[config.mk]
export PLATFORM = ihp-sg13g2
export DESIGN_NAME = program_sequencer_p_flat
export DESIGN_NICKNAME = d
export VERILOG_FILES = /design/src/rtl/program_sequencer_pkg.sv /design/src/rtl/program_sequencer_p_if.sv /design/src/rtl/program_sequencer_stack.sv /design/src/rtl/program_sequencer_p.sv /design/src/flat_wrapper.sv
export SDC_FILE = /design/constraint.sdc
export NUM_CORES = 1
export LEC_CHECK = 0
export BUFFER_PORTS_ARGS = -buffer_cell sg13g2_buf_2
export CAP_MARGIN = 20
export CORE_MARGIN = 17
export CORE_UTILIZATION = 45
export DETAILED_ROUTE_END_ITERATION = 10
export GPL_TIMING_DRIVEN = 0
export HOLD_SLACK_MARGIN = 0.15
export PLACE_DENSITY_LB_ADDON = 0.08
export RECOVER_POWER = 100
export SLEW_MARGIN = 20
export SYNTH_ARGS = -nofsm -noshare
export SYNTH_HDL_FRONTEND = slang
export SYNTH_HIERARCHICAL = 1
export SYNTH_SLANG_ARGS = --single-unit
[constraint.sdc]
create_clock -name clk -period 1.85 [get_ports clk]
set_input_delay 0.37 -clock clk [delete_from_list [all_inputs] [get_ports clk]]
set_output_delay 0.37 -clock clk [all_outputs]
set_load 0.02 [all_outputs]
[src/rtl/program_sequencer_pkg.sv]
// Shared constants and types for the program sequencer: default geometry and
// the next-address source selector.
package program_sequencer_pkg;

  localparam int DEF_ADDR_W      = 8;
  localparam int DEF_STACK_DEPTH = 4;

  typedef enum logic [2:0] {
    SRC_RST,
    SRC_HOLD,
    SRC_RET,
    SRC_CALL,
    SRC_JMP,
    SRC_INC
  } next_src_e;

endpackage

[src/rtl/program_sequencer_p_if.sv]
// Control/status bundle between the instruction decoder (master) and the
// program sequencer (slave).
interface program_sequencer_p_if
  import program_sequencer_pkg::*;
#(
  parameter int ADDR_W      = DEF_ADDR_W,
  parameter int STACK_DEPTH = DEF_STACK_DEPTH
);

  localparam int CNT_W = $clog2(STACK_DEPTH + 1);

  logic              sync_reset;
  logic              jmp;
  logic              jmp_nz;
  logic              dont_jmp;
  logic [ADDR_W-1:0] jmp_addr;
  logic              call;
  logic              ret;
  logic              stall;
  logic [ADDR_W-1:0] pm_addr;
  logic [ADDR_W-1:0] pc;
  logic [CNT_W-1:0]  stack_cnt;
  logic              stack_ovf;
  logic              stack_unf;

  modport master (
    output sync_reset, jmp, jmp_nz, dont_jmp, jmp_addr, call, ret, stall,
    input  pm_addr, pc, stack_cnt, stack_ovf, stack_unf
  );

  modport slave (
    input  sync_reset, jmp, jmp_nz, dont_jmp, jmp_addr, call, ret, stall,
    output pm_addr, pc, stack_cnt, stack_ovf, stack_unf
  );

endinterface

[src/rtl/program_sequencer_stack.sv]
// Return-address LIFO. Only the occupancy pointer is reset; storage is not.
module program_sequencer_stack
  import program_sequencer_pkg::*;
#(
  parameter int ADDR_W = DEF_ADDR_W,
  parameter int DEPTH  = DEF_STACK_DEPTH,
  parameter int CNT_W  = $clog2(DEPTH + 1)
) (
  input  logic              clk,
  input  logic              reset,
  input  logic              clear,
  input  logic              push,
  input  logic              pop,
  input  logic [ADDR_W-1:0] push_data,
  output logic [ADDR_W-1:0] top_data,
  output logic              full,
  output logic              empty,
  output logic [CNT_W-1:0]  cnt
);

  // Storage is sized to the pointer range so every pointer value is a legal index.
  localparam int MEM_N = 1 << CNT_W;

  logic [ADDR_W-1:0] mem [MEM_N];
  logic [CNT_W-1:0]  cnt_q;

  assign full     = (cnt_q == CNT_W'(DEPTH));
  assign empty    = (cnt_q == '0);
  assign cnt      = cnt_q;
  assign top_data = empty ? '0 : mem[cnt_q - CNT_W'(1)];

  always_ff @(posedge clk) begin
    if (push && !full) mem[cnt_q] <= push_data;
  end

  always_ff @(posedge clk or posedge reset) begin
    if (reset) begin
      cnt_q <= '0;
    end else if (clear) begin
      cnt_q <= '0;
    end else if (push && !full) begin
      cnt_q <= cnt_q + CNT_W'(1);
    end else if (pop && !empty) begin
      cnt_q <= cnt_q - CNT_W'(1);
    end
  end

endmodule

[src/rtl/program_sequencer_p.sv]
// Program sequencer: prioritised next-address mux, pc register and sticky
// stack error flags around a return-address LIFO.
module program_sequencer_p
  import program_sequencer_pkg::*;
#(
  parameter int ADDR_W      = DEF_ADDR_W,
  parameter int STACK_DEPTH = DEF_STACK_DEPTH
) (
  input  logic                 clk,
  input  logic                 reset,
  program_sequencer_p_if.slave bus
);

  localparam int CNT_W = $clog2(STACK_DEPTH + 1);

  logic [ADDR_W-1:0] pc_q;
  logic [ADDR_W-1:0] pc_inc;
  logic [ADDR_W-1:0] stack_top;
  logic [ADDR_W-1:0] pm_addr;
  logic [CNT_W-1:0]  stack_cnt;
  logic              stack_full;
  logic              stack_empty;
  logic              ovf_q;
  logic              unf_q;
  logic              ovf_evt;
  logic              unf_evt;
  next_src_e         src;

  assign pc_inc = pc_q + ADDR_W'(1);

  // A refused call/ret degrades to a plain increment rather than falling
  // through to the lower-priority jump requests.
  always_comb begin
    src = SRC_INC;
    if (bus.sync_reset)                       src = SRC_RST;
    else if (bus.stall)                       src = SRC_HOLD;
    else if (bus.ret)                         src = stack_empty ? SRC_INC : SRC_RET;
    else if (bus.call)                        src = stack_full  ? SRC_INC : SRC_CALL;
    else if (bus.jmp || (bus.jmp_nz && !bus.dont_jmp)) src = SRC_JMP;
  end

  always_comb begin
    case (src)
      SRC_RST:           pm_addr = '0;
      SRC_HOLD:          pm_addr = pc_q;
      SRC_RET:           pm_addr = stack_top;
      SRC_CALL, SRC_JMP: pm_addr = bus.jmp_addr;
      default:           pm_addr = pc_inc;
    endcase
  end

  assign ovf_evt = !bus.sync_reset && !bus.stall && !bus.ret && bus.call && stack_full;
  assign unf_evt = !bus.sync_reset && !bus.stall && bus.ret && stack_empty;

  program_sequencer_stack #(
    .ADDR_W (ADDR_W),
    .DEPTH  (STACK_DEPTH)
  ) u_stack (
    .clk       (clk),
    .reset     (reset),
    .clear     (bus.sync_reset),
    .push      (src == SRC_CALL),
    .pop       (src == SRC_RET),
    .push_data (pc_inc),
    .top_data  (stack_top),
    .full      (stack_full),
    .empty     (stack_empty),
    .cnt       (stack_cnt)
  );

  always_ff @(posedge clk or posedge reset) begin
    if (reset) begin
      pc_q  <= '0;
      ovf_q <= 1'b0;
      unf_q <= 1'b0;
    end else begin
      pc_q <= pm_addr;
      if (bus.sync_reset) begin
        ovf_q <= 1'b0;
        unf_q <= 1'b0;
      end else begin
        if (ovf_evt) ovf_q <= 1'b1;
        if (unf_evt) unf_q <= 1'b1;
      end
    end
  end

  assign bus.pm_addr   = pm_addr;
  assign bus.pc        = pc_q;
  assign bus.stack_cnt = stack_cnt;
  assign bus.stack_ovf = ovf_q;
  assign bus.stack_unf = unf_q;

endmodule

[src/flat_wrapper.sv]
// flat-port wrapper written by rule: the top's interface ports become plain ports
module program_sequencer_p_flat import program_sequencer_pkg::*;
#(
  parameter int ADDR_W      = DEF_ADDR_W,
  parameter int STACK_DEPTH = DEF_STACK_DEPTH
)
  (clk, reset, bus_sync_reset, bus_jmp, bus_jmp_nz, bus_dont_jmp, bus_jmp_addr, bus_call, bus_ret, bus_stall, bus_pm_addr, bus_pc, bus_stack_cnt, bus_stack_ovf, bus_stack_unf);
  program_sequencer_p_if #(.ADDR_W(ADDR_W), .STACK_DEPTH(STACK_DEPTH)) bus_i ();
  input  logic clk;
  input  logic reset;
  input wire logic [$bits(bus_i.sync_reset)-1:0] bus_sync_reset;
  input wire logic [$bits(bus_i.jmp)-1:0] bus_jmp;
  input wire logic [$bits(bus_i.jmp_nz)-1:0] bus_jmp_nz;
  input wire logic [$bits(bus_i.dont_jmp)-1:0] bus_dont_jmp;
  input wire logic [$bits(bus_i.jmp_addr)-1:0] bus_jmp_addr;
  input wire logic [$bits(bus_i.call)-1:0] bus_call;
  input wire logic [$bits(bus_i.ret)-1:0] bus_ret;
  input wire logic [$bits(bus_i.stall)-1:0] bus_stall;
  output wire logic [$bits(bus_i.pm_addr)-1:0] bus_pm_addr;
  output wire logic [$bits(bus_i.pc)-1:0] bus_pc;
  output wire logic [$bits(bus_i.stack_cnt)-1:0] bus_stack_cnt;
  output wire logic [$bits(bus_i.stack_ovf)-1:0] bus_stack_ovf;
  output wire logic [$bits(bus_i.stack_unf)-1:0] bus_stack_unf;
  assign bus_i.sync_reset = bus_sync_reset;
  assign bus_i.jmp = bus_jmp;
  assign bus_i.jmp_nz = bus_jmp_nz;
  assign bus_i.dont_jmp = bus_dont_jmp;
  assign bus_i.jmp_addr = bus_jmp_addr;
  assign bus_i.call = bus_call;
  assign bus_i.ret = bus_ret;
  assign bus_i.stall = bus_stall;
  assign bus_pm_addr = bus_i.pm_addr;
  assign bus_pc = bus_i.pc;
  assign bus_stack_cnt = bus_i.stack_cnt;
  assign bus_stack_ovf = bus_i.stack_ovf;
  assign bus_stack_unf = bus_i.stack_unf;
  program_sequencer_p #(.ADDR_W(ADDR_W), .STACK_DEPTH(STACK_DEPTH)) u_core (.clk(clk), .reset(reset), .bus(bus_i));
endmodule
; Word level (Yosys, flattened, before mapping)
; Memories as Yosys holds them, arrays and structs flattened.
; Index checks and enable logic that the tools add are counted.
[word_totals]
regBits = 13
output_inout_bits = 21
word_cells = 53
ram_bits = 64
in_bits = 17
mem_count = 1
[op_classes]
n_eq_ne = 5
n_addsub = 3
n_mux = 18
reduce_logical = 22
[mem_list]
columns = name, words, width, rd, rd_ports_with_merged_regs, write_ports, line
row1 = u_core.u_stack.mem, 8, 8, 1, 0, 1, program_sequencer_stack.sv:24  ; logic [ADDR_W-1:0] mem [MEM_N];
[op_table]
columns = cell, count
row1 = $pmux W8 S4, 1
row2 = $mux W3, 9
row3 = $logic_and A1 B1 Y1, 9
row4 = $add A8 B1 Y8 const B, 1
row5 = $mux W8, 1
row6 = $mux W1, 7
row7 = $eq A3 B2 Y1 const B, 2
row8 = $eq A3 B3 Y1 const B, 2
row9 = $logic_not A1 Y1, 6
row10 = $logic_not A3 Y1, 2
row11 = $reduce_bool A2 Y1, 2
row12 = $add A3 B1 Y3 const B, 1
row13 = $eq A3 B1 Y1 const B, 1
row14 = $reduce_bool A3 Y1, 1
row15 = $sub A3 B1 Y3 const B, 1
row16 = $reduce_or A2 Y1, 1
row17 = $logic_or A1 B1 Y1, 1

; Logic depth before layout (Yosys ltp)
; Gate-level depths: netlist of run 1.
[depth]
ltp_word = 13
depth_mapped = 10
depth_no_buf = 7

; Hierarchy
; Netlist of run 1, hierarchy kept.
[modules_own_cells]
columns = mod, cells_per_inst, instances, area_per_inst_um2, seq_area_each_um2
row1 = program_sequencer_stack, 204, 1, 4505.2, 2498.4
row2 = program_sequencer_p, 87, 1, 1251.9, 489.9

; Least setup slack after synthesis of run 1
; OpenSTA, ideal clock, no wires.
[synth_timing]
kind = reg-to-output
from = reg u_core.u_stack.cnt_q[0] (netlist: u_core/u_stack/cnt[0])
to = out bus_pm_addr[1]
arrival_time_ps = 1275
path_buffers = 5
setup_slack_ps = 205
required_ps = 1480
stages_incl_launch_ff = 10
cell_sequence = dfrbpq_1 -> buf_8 -> buf_2 -> buf_2 -> nor2_1 -> a221oi_1 -> buf_4 -> nand3b_1 -> buf_4 -> o21ai_1
[synth_via]
elab_chain_cells = 9
word_cells_on_any_way = 18
cone_classes = add/sub (1) / eq/ne (5) / mux (8) / reduce/logical (3) / memory (1)
[synth_rtl]
columns = element, line
row1 = "start, declared", program_sequencer_stack.sv:25  ; logic [CNT_W-1:0] cnt_q;
row2 = "start signal, assigned", program_sequencer_stack.sv:42  ; cnt_q <= cnt_q + CNT_W'(1);
row3 = "start signal, assigned", program_sequencer_stack.sv:44  ; cnt_q <= cnt_q - CNT_W'(1);
row4 = $eq A3 B3 Y1 (*), program_sequencer_stack.sv:27  ; assign full = (cnt_q == CNT_W'(DEPTH));
row5 = net u_core.stack_full, program_sequencer_p.sv:21  ; logic stack_full;
row6 = $mux W3 (*) (2 in a row), program_sequencer_p.sv:38  ; else if (bus.call) src = stack_full ? SRC_INC : SRC_CALL;
row7 = $mux W3 (*), program_sequencer_p.sv:37  ; else if (bus.ret) src = stack_empty ? SRC_INC : SRC_RET;
row8 = $mux W3 (*), program_sequencer_p.sv:36  ; else if (bus.stall) src = SRC_HOLD;
row9 = $mux W3 (*), program_sequencer_p.sv:35  ; if (bus.sync_reset) src = SRC_RST;
row10 = $eq A3 B2 Y1 / $eq A3 B3 Y1 (equally long branches), program_sequencer_p.sv:43  ; case (src)
row11 = $reduce_or A2 Y1, program_sequencer_p.sv:43
row12 = $pmux W8 S4 (*), program_sequencer_p.sv:43
row13 = "end, declared", flat_wrapper.sv:19  ; output wire logic [$bits(bus_i.pm_addr)-1:0] bus_pm_addr;
; Mark *: on every way through the listed nets, which the timed path passes. The rest lies on a longest branch.

; Final worst setup path of run 1
[layout_timing]
from = reg u_core.u_stack.cnt_q[0] (netlist: u_core/u_stack/cnt[0])
to = out bus_pm_addr[5]
[layout_via]
word_cells_on_any_way = 18
cone_classes = add/sub (1) / eq/ne (5) / mux (8) / reduce/logical (3) / memory (1)
[layout_rtl]
columns = element, line
row1 = $sub A3 B1 Y3, program_sequencer_stack.sv:30  ; assign top_data = empty ? '0 : mem[cnt_q - CNT_W'(1)];
row2 = $mem_v2 Z8 W8, --
row3 = $mux W8 (*), program_sequencer_stack.sv:30
row4 = net u_core.stack_top[5], program_sequencer_p.sv:18  ; logic [ADDR_W-1:0] stack_top;
row5 = $pmux W8 S4 (*), program_sequencer_p.sv:43
; Marked as above.

==> results of run 1 <==
[worst paths after layout]
| path | start | to | slack (ns) |
|---|---|---|---|
| worst max-delay path | u_core/u_stack/cnt[0]$_DFFE_PP0P_ | bus_pm_addr[5] | -0.23 |
| worst min-delay path | bus_jmp_addr[0] | u_core/bus.pc[0]$_DFF_PP0_ | 0.26 |
| worst max register to register | u_core/u_stack/cnt[0]$_DFFE_PP0P_ | u_core/u_stack/mem[1][7]$_DFFE_PP_ | 0.18 |
| worst min register to register | u_core/bus.stack_ovf$_DFFE_PP0P_ | u_core/bus.stack_ovf$_DFFE_PP0P_ | 0.28 |
| max in group asynchronous | reset | u_core/bus.pc[3]$_DFF_PP0_ | 1.20 |
| min in group asynchronous | reset | u_core/u_stack/cnt[0]$_DFFE_PP0P_ | 0.30 |
[logic make-up after synthesis]
logic type	count (synthesis)
and+or+nand+nor	77
DFF	61
AOI/OAI and AO/OA	58
muxes	56
buffers and inverters	31
xor gates and xnor gates	7
other	1
[cell usage after synthesis, types with 2 or more instances]
library cell,instances
dfrbpq_1,61
mux2_1,56
a221oi_1,26
o21ai_1,20
and2_1,16
nand2b_1,15
inv_1,14
a21oi_1,10
nor2_1,10
nor2b_1,7
buf_1,5
buf_2,5
nand3_1,5
nor2_2,5
buf_4,4
nand2_1,4
nor3_1,4
xnor2_1,4
or2_1,3
xor2_1,3
inv_2,2
nand2b_2,2
nor3_2,2
[where the power goes]
| part | total, mW | switching, mW | internal, mW |
|---|---|---|---|
| Sequential | 1.87 | 0.0239 | 1.85 |
| Clock | 1.03 | 0.372 | 0.655 |
| Combinational | 0.194 | 0.105 | 0.0891 |
[layer usage]
| metal | global-route usage | wire length (microns) | vias up | share of wire |
|---|---|---|---|---|
| Metal2 | 0.191 | 5580 | 1226 | 0.46 |
| Metal3 | 0.134 | 5750 | 102 | 0.48 |
| Metal1 | - | - | 1330 | - |
| Metal5 | 0 | 0 | - | 0 |
| Metal4 | 0.00106 | 722 | 0 | 0.060 |
[layout by cell type, fill, tap and decap left out, types with 2 or more instances in the layout]
cell type	instances
nand2_1	2
buf_8	25
buf_1	26
nand2b_2	3
nor3_1	3
nor3_2	3
tiehi	48
nand2b_1	14
or2_1	3
inv_1	17
o21ai_1	20
mux2_1	56
a21oi_1	10
and2_1	16
nor2b_1	7
buf_16	4
xor2_1	3
inv_2	2
nor2_1	9
a221oi_1	26
xnor2_1	4
nand3_1	5
dfrbpq_1	60
buf_2	43
nor2_2	6
buf_4	7
nand2_2	2
[what timing repair did]
action / 4_1_cts / 5_1_grt
pin swaps: 9 / 9
hold endpoints to repair: 1 / 0
hold buffers: 1 / 0
gates cloned: 0 / 0
setup buffers: 14 / 8
endpoints found under the setup margin: 67 / 47
resized for setup: 36 / 7
[metrics by stage]
step / TNS [ns] / setup slack, ns / hold slack [ns]
after floorplan: 0 / 0.205 / 0.297
after global placement: -0.715 / -0.0681 / 0.275
after detailed placement: -26.56 / -0.648 / 0.277
after CTS: -1.84 / -0.244 / 0.252
after global routing: -2.70 / -0.383 / 0.279
final: -1.59 / -0.232 / 0.264
[state kept, by name (all words and copies together), names as in the netlist]
name / cells
u_core/u_stack/mem: 48
u_core/bus.pc: 8
u_core/u_stack/cnt: 3
u_core/bus.stack_ovf: 1
u_core/bus.stack_unf: 1
[cell type report]
type | count | area (sq um)
Buffer | 14 | 229
Clock buffer | 17 | 392
Clock inverter | 3 | 16.3
Fill cell | 626 | 4920
Inverter | 16 | 90.7
Multi-Input combinational cell | 198 | 2530
Sequential cell | 61 | 2990
Tie cell | 48 | 348
Timing Repair Buffer | 75 | 847
[worst max-delay path: stages, from the launching register on]
cell,delay (ns)
dfrbpq_2,0.23
buf_1,0.10
buf_1,0.11
buf_2,0.16
nor2_1,0.07
mux2_1,0.13
a221oi_1,0.21
a221oi_1,0.14
o21ai_1,0.09
buf_2,0.14
==> results.toml, run 1 <==
[cells_and_area]
drive_above_1_share = 0.225
final_nets = 448
finish.instance_area_sq_um = 7440
utilization = 0.602
antenna_cells = 0
fin_cells = 432
area_growth_pct = 29.3

[yosys]
synth_area_sq_um = 5760
ys_ff_latch = 61
synth_mux_area_frac = 0.176
synth_top_area_frac = 0.519
ys_types = 31
synthSimpleGateAreaFrac = 0.124
ys_seq_area_frac = 0.519
synth_area_leaders = "dfrbpq_1 (52%), mux2_1 (18%), a221oi_1 (6.6%)"
syn_inst = 291
yosysWarnings = 6
synth_compound_area_frac = 0.117
synth_ff_type = "dfrbpq_1"
avgSynthCellArea_sq_um = 19.8
synth_top_area_cell = "dfrbpq_1"
synth_comb_area_leader = "multiplexers"
synth-xor-area-share = 0.0176

[floorplan]
die_h_microns = 147
die_area_sq_um = 21600
rows = 29
io_pins = 38
start_util = 0.466
n_tap_cell = 0
fp.coreArea_sq_um = 12400
die_w_microns = 147

[timing]
setup_viol_count_final = 8
slew_viol_final = 0
rsz0062_at_grt = "yes"
fin_crit_sh = 1.13
fin_skew_ns = 0.00398
fin_crit_ns = 2.08
worst_slack_ns = -0.232
tightest_slew_ns = 0.295
max_freq_mhz = 480
fanout_violations = 1
hold_viol = 0
slew_headroom = 0.882

[outcome]
status = "complete, but fails checks"
violations = "max-fanout violations, negative setup slack"

[placement]
place_area_sq_um = 6550
gp_congestion = 0.439
placedCellCount = 391
io_buffers = 37
hpwl_mm = 8.73

[setup_path]
crit_required_ns = 1.48
critPathKind = "reg -> out"
startpoint_type = "flop"
worstPathMaxFanout = 8
cp.arrival_ns = 1.71
reg2reg_depth = 13
critPathCaptureType = "output pin"

[routing]
wire_per_inst_microns = 27.9
postRouteAntennaNets = 0
drt_pass1_iterations = 4
drt_wl_total_mm = 12.0
drc = 0
dr.first_iter.drc_count = 245
vias = 2658
routed_via_density = 6.15

[pwr]
finalPower_mw = 3.09
p_leak_nw = 360
cellPowerDensity_nw_per_um2 = 416
peakVddDrop_uv = 3700

[hold_path]
holdPathStages = 3
min-delay-path-class = "in -> reg"

[clocking]
htree_levels = 4
cts.sinks = 61
clockRootBuffer = "buf_4"
cts_buffer_depth = 2
clk_latency_ns = 0.33
clk_pin_slew_worst_paths_ns = 0.03
cts_tree = "built"
cts_buffers = 17

[grt]
grt_antenna_before_repair = 0
grt_pass1_wl_mm = 18.8
grt_overflow = 0
grt_usage = 0.0801
grt_max_degree = 17
grt_pass1_vias = 2684

[flow_run]
drv_cap = 0
(Power assumes the default switching activity.)
==> run 2, diff against run 1 <==
==> constraint.sdc (replaced) <==
create_clock -name clk -period 2.05 [get_ports clk]
set_input_delay 0.41 -clock clk [delete_from_list [all_inputs] [get_ports clk]]
set_output_delay 0.41 -clock clk [all_outputs]
set_load 0.02 [all_outputs]
==> results.toml, run 2 (synthesis results as in run 1) <==
[outcome]
status = "complete, but fails checks"
violations = "max-fanout violations, negative setup slack"

[clocking]
cts_buffers = 17
clk_latency_ns = 0.33
htree_levels = 4
clk_pin_slew_worst_paths_ns = 0.03
cts.sinks = 61
cts_buffer_depth = 2
cts_tree = "built"
clockRootBuffer = "buf_4"
cts_hold_buffers = 0

[setup_path]
crit_required_ns = 1.64
startpoint_type = "flop"
critPathKind = "reg -> out"
cp.arrival_ns = 1.64
critPathCaptureType = "output pin"
r2r_end = "u_core/u_stack/mem[5][2]$_DFFE_PP_"
worstPathMaxFanout = 7
crit-reg2reg-launch = "u_core/u_stack/cnt[0]$_DFFE_PP0P_"
r2r_slack_ns = 0.24
reg2reg_depth = 11

[pwr]
cellPowerDensity_nw_per_um2 = 378
finalPower_mw = 2.80
peakVddDrop_uv = 3330
p_leak_nw = 362

[timing]
setup_viol_count_final = 1
fin_crit_ns = 2.05
hold_viol = 0
rsz0062_at_grt = "yes"
worst_slack_ns = -0.000380
tightest_slew_ns = 0.496
tns_ns = -0.000380
slew_viol_final = 0
slew_headroom = 0.802
max_freq_mhz = 488
fin_crit_sh = 1.00
fin_skew_ns = 0.00415
fanout_violations = 1

[routing]
postRouteAntennaNets = 0
drc = 0
drt_wl_total_mm = 12.1
vias = 2629
dr.first_iter.drc_count = 261
drt_pass1_iterations = 4
wire_per_inst_microns = 28.2
routed_via_density = 6.14

[grt]
grt_overflow = 0
grt_max_degree = 17
grt_pass1_vias = 2682
grt_pass1_wl_mm = 18.7
grt_antenna_before_repair = 0
grt_usage = 0.0798

[placement]
gp_congestion = 0.439
hpwl_mm = 8.73
detailedPlace.worstSlack_ns = -0.488
io_buffers = 37

[cells_and_area]
register_area_sq_um = 2990
regMostFlops = "u_core/u_stack/mem"
fill_cells = 628
multi_input_area_sq_um = 2530
layout_common_cells = "dfrbpq_1 (58), mux2_1 (56), tiehi (48)"
area_growth_pct = 28.6
final_nets = 444
drive_above_1_share = 0.236
final_common_cell = "dfrbpq_1"
largest_reg_flops = 48
antenna_cells = 0

[floorplan]
io_pins = 38
rows = 29
die_area_sq_um = 21600
start_util = 0.466
n_tap_cell = 0
fp.coreArea_sq_um = 12400
die_w_microns = 147
die_h_microns = 147

[hold_path]
hp-start = "bus_sync_reset"
holdPathStages = 2
min_to = "u_core/bus.stack_ovf$_DFFE_PP0P_"
min-delay-path-class = "in -> reg"

[flow_run]
drv_cap = 0
## run 2: worst max-delay path by stage
stage | start | to | slack [ns] | cells after the start
2_1_floorplan | u_core/u_stack/cnt[0]$_DFFE_PP0P_ | bus_pm_addr[1] | 0.37 | 9
3_3_place_gp | u_core/u_stack/cnt[0]$_DFFE_PP0P_ | bus_pm_addr[3] | 0.09 | 9
3_5_place_dp | u_core/u_stack/cnt[0]$_DFFE_PP0P_ | bus_pm_addr[5] | -0.49 | 14
4_1_cts | u_core/u_stack/cnt[0]$_DFFE_PP0P_ | bus_pm_addr[5] | -0.08 | 13
5_1_grt | u_core/u_stack/cnt[0]$_DFFE_PP0P_ | bus_pm_addr[5] | -0.14 | 11
6_report | u_core/u_stack/cnt[0]$_DFFE_PP0P_ | bus_pm_addr[1] | -0.0004 | 12
## run 2: stage by stage
| stage | instance area (sq um) | util | instances | hold WS [ns] |
|---|---|---|---|---|
| after floorplan | 6100 | - | 338 | 0.297 |
| after global placement | 6430 | 0.520 | 375 | 0.275 |
| after detailed placement | 6550 | 0.530 | 391 | 0.277 |
| after CTS | 7300 | 0.591 | 423 | 0.187 |
| after global routing | 7400 | 0.599 | 428 | 0.175 |
| final | 7400 | 0.599 | 428 | 0.203 |
## run 2: report_power, final
group,switching [mW],internal (mW),total [mW]
Clock,0.334,0.591,0.925
Combinational,0.0949,0.0852,0.180
Sequential,0.0227,1.67,1.69
Total,0.452,2.35,2.80
## run 2: critical path, stage by stage, from the launching register on
cell	delay, ns
dfrbpq_2	0.24
buf_16	0.10
buf_16	0.07
buf_16	0.06
nor2_2	0.04
a221oi_1	0.16
buf_4	0.13
buf_8	0.07
buf_4	0.09
buf_16	0.07
a221oi_1	0.06
o21ai_1	0.08
buf_2	0.14
## run 2: repair_timing
action	in CTS	in global routing
setup buffers	13	9
pin swaps	9	15
setup endpoints to repair	65	13
gates resized for setup	36	24
cloned	0	0
## run 2: layer usage
layer / up-vias / wire length (microns) / GRT usage / part of all wire
Metal5: - / 0 / 0 / 0
Metal4: 0 / 474 / 0.00106 / 0.039
Metal3: 90 / 5810 / 0.134 / 0.48
Metal2: 1216 / 5770 / 0.190 / 0.48
Metal1: 1323 / - / - / -
## run 2: layout make-up
cell class	count	share of cell area
tie	48	0.0470
sequential	61	0.404
inverter	16	0.0123
timing repair buffer	73	0.111
clock buffer	17	0.0529
clock inverter	3	0.00221
buffer	12	0.0277
multi-input combinational	198	0.342
==> run 3, diff against run 2 <==
==> constraint.sdc (replaced) <==
create_clock -name clk -period 2.05 [get_ports clk]
set_input_delay 0.41 -clock clk [delete_from_list [all_inputs] [get_ports clk]]
set_output_delay 0.41 -clock clk [all_outputs]
set_load 0.1 [all_outputs]
==> results.toml, run 3 (synthesis results as in run 1) <==
[grt]
grt_usage = 0.0807
grt_pass1_wl_mm = 19.0
grt_overflow = 0
grt_max_degree = 17
grt_pass1_vias = 2724
grt_antenna_before_repair = 0

[timing]
max_freq_mhz = 462
fin_crit_sh = 1.06
rsz0062_at_grt = "yes"
setup_viol_count_final = 8
fanout_violations = 1
tightest_slew_ns = 0.460
timing.hold.ws_ns = 0.202
fin_crit_ns = 2.17
fin_skew_ns = 0.00514
hold_viol = 0
worst_slack_ns = -0.117
slew_viol_final = 0
slew_headroom = 0.817

[clocking]
clk_latency_ns = 0.33
cts_tree = "built"
cts.sinks = 61
cts_buffers = 17
clockRootBuffer = "buf_4"
clk_pin_slew_worst_paths_ns = 0.03
cts_hold_buffers = 0
cts_buffer_depth = 2
htree_levels = 4

[routing]
drt_pass1_iterations = 4
drt_wl_total_mm = 12.1
drc = 0
vias = 2659
routed_via_density = 6.11
dr.first_iter.drc_count = 229
postRouteAntennaNets = 0
wire_per_inst_microns = 27.9

[floorplan]
die_h_microns = 147
start_util = 0.466
die_area_sq_um = 21600
fp.coreArea_sq_um = 12400
io_pins = 38
rows = 29
n_tap_cell = 0
die_w_microns = 147

[cells_and_area]
largest_reg_flops = 48
regMostFlops = "u_core/u_stack/mem"
drive_above_1_share = 0.202
antenna_cells = 0
final_common_cell = "mux2_1"
layout_common_cells = "mux2_1 (56), dfrbpq_1 (54), tiehi (48)"
final_nets = 443
finish.instance_area_sq_um = 7470
area_growth_pct = 29.8

[setup_path]
critical_path.top_delay_family = "buffers and inverters"
cpMostUsedCell = "buf_16"
critPathKind = "reg -> out"
crit-reg2reg-launch = "u_core/u_stack/cnt[0]$_DFFE_PP0P_"
crit_required_ns = 1.64
slowest_stage = "dfrbpq_2"
worstPathMaxFanout = 7
reg2reg_depth = 11
critPathCaptureType = "output pin"
slowest_delay_ns = 0.24
path_buf_inv = 9
r2r_end = "u_core/u_stack/mem[3][3]$_DFFE_PP_"
startpoint_type = "flop"
cp.arrival_ns = 1.76
r2r_slack_ns = 0.29
path_cells = "buf_16 -> buf_16 -> buf_16 -> buf_16 -> nor2_2 -> a221oi_1 -> buf_4 -> buf_8 -> buf_2 -> buf_8 -> or2_2 -> nand3_1 -> buf_8"

[hold_path]
hp-start = "bus_sync_reset"
holdPathStages = 2
min-delay-path-class = "in -> reg"
min_to = "u_core/bus.stack_ovf$_DFFE_PP0P_"

[pwr]
cellPowerDensity_nw_per_um2 = 393
finalPower_mw = 2.94
peakVddDrop_uv = 4820
p_leak_nw = 353

[placement]
hpwl_mm = 8.83
gp_congestion = 0.436
place_area_sq_um = 6650
io_buffers = 37

[outcome]
status = "complete, but fails checks"
violations = "max-fanout violations, negative setup slack"

[flow_run]
drv_cap = 0
==> run 3: area by class of cell <==
type                    instances  area (sq um)
plain buffers                  14           223
multi-input cells             198          2520
clock buffers                  25           450
repair buffers                 70           820
tie cells                      48           348
fillers                       655          4890
clock inverters                 3          16.3
inverters                      16          92.5
flip-flops and latches         61          3000
==> run 3: what timing repair did <==
action / 4_1_cts / 5_1_grt
gates resized for setup: 37 / 13
cloned: 0 / 0
pin swaps: 3 / 9
setup buffers: 12 / 6
setup endpoints to repair: 67 / 8
==> run 3: how the worst max path moves through the flow <==
| stage | endpoint | depth (start not counted) | slack (ns) | from |
|---|---|---|---|---|
| 2_1_floorplan | bus_pm_addr[1] | 9 | -0.15 | u_core/u_stack/cnt[0]$_DFFE_PP0P_ |
| 3_3_place_gp | bus_pm_addr[3] | 8 | 0.09 | u_core/u_stack/cnt[2]$_DFFE_PP0P_ |
| 3_5_place_dp | bus_pm_addr[2] | 14 | -0.59 | u_core/u_stack/cnt[0]$_DFFE_PP0P_ |
| 4_1_cts | bus_pm_addr[2] | 13 | -0.17 | u_core/u_stack/cnt[0]$_DFFE_PP0P_ |
| 5_1_grt | bus_pm_addr[4] | 12 | -0.24 | u_core/u_stack/cnt[0]$_DFFE_PP0P_ |
| 6_report | bus_pm_addr[0] | 13 | -0.12 | u_core/u_stack/cnt[0]$_DFFE_PP0P_ |
==> run 3: stage by stage <==
step / setup slack, ns / instances / TNS (ns) / util
floorplan: -0.145 / 338 / -1.66 / -
global placement: 0.0919 / 375 / 0 / 0.528
detailed placement: -0.593 / 391 / -16.67 / 0.538
CTS: -0.168 / 430 / -1.14 / 0.601
global route: -0.245 / 435 / -1.81 / 0.604
finish: -0.117 / 435 / -0.718 / 0.604
==> run 3: power by group <==
part           internal [mW]  total, mW  switching (mW)
clock network          0.635      0.995           0.360
logic                 0.0925      0.249           0.157
registers               1.67       1.69          0.0210
==> run 3: routing by layer <==
layer,up-vias,share of wire,GRT usage,wire length (microns)
Metal5,-,0,0,0
Metal3,109,0.48,0.134,5840
Metal1,1328,-,-,-
Metal2,1222,0.46,0.194,5600
Metal4,0,0.056,0.000849,678
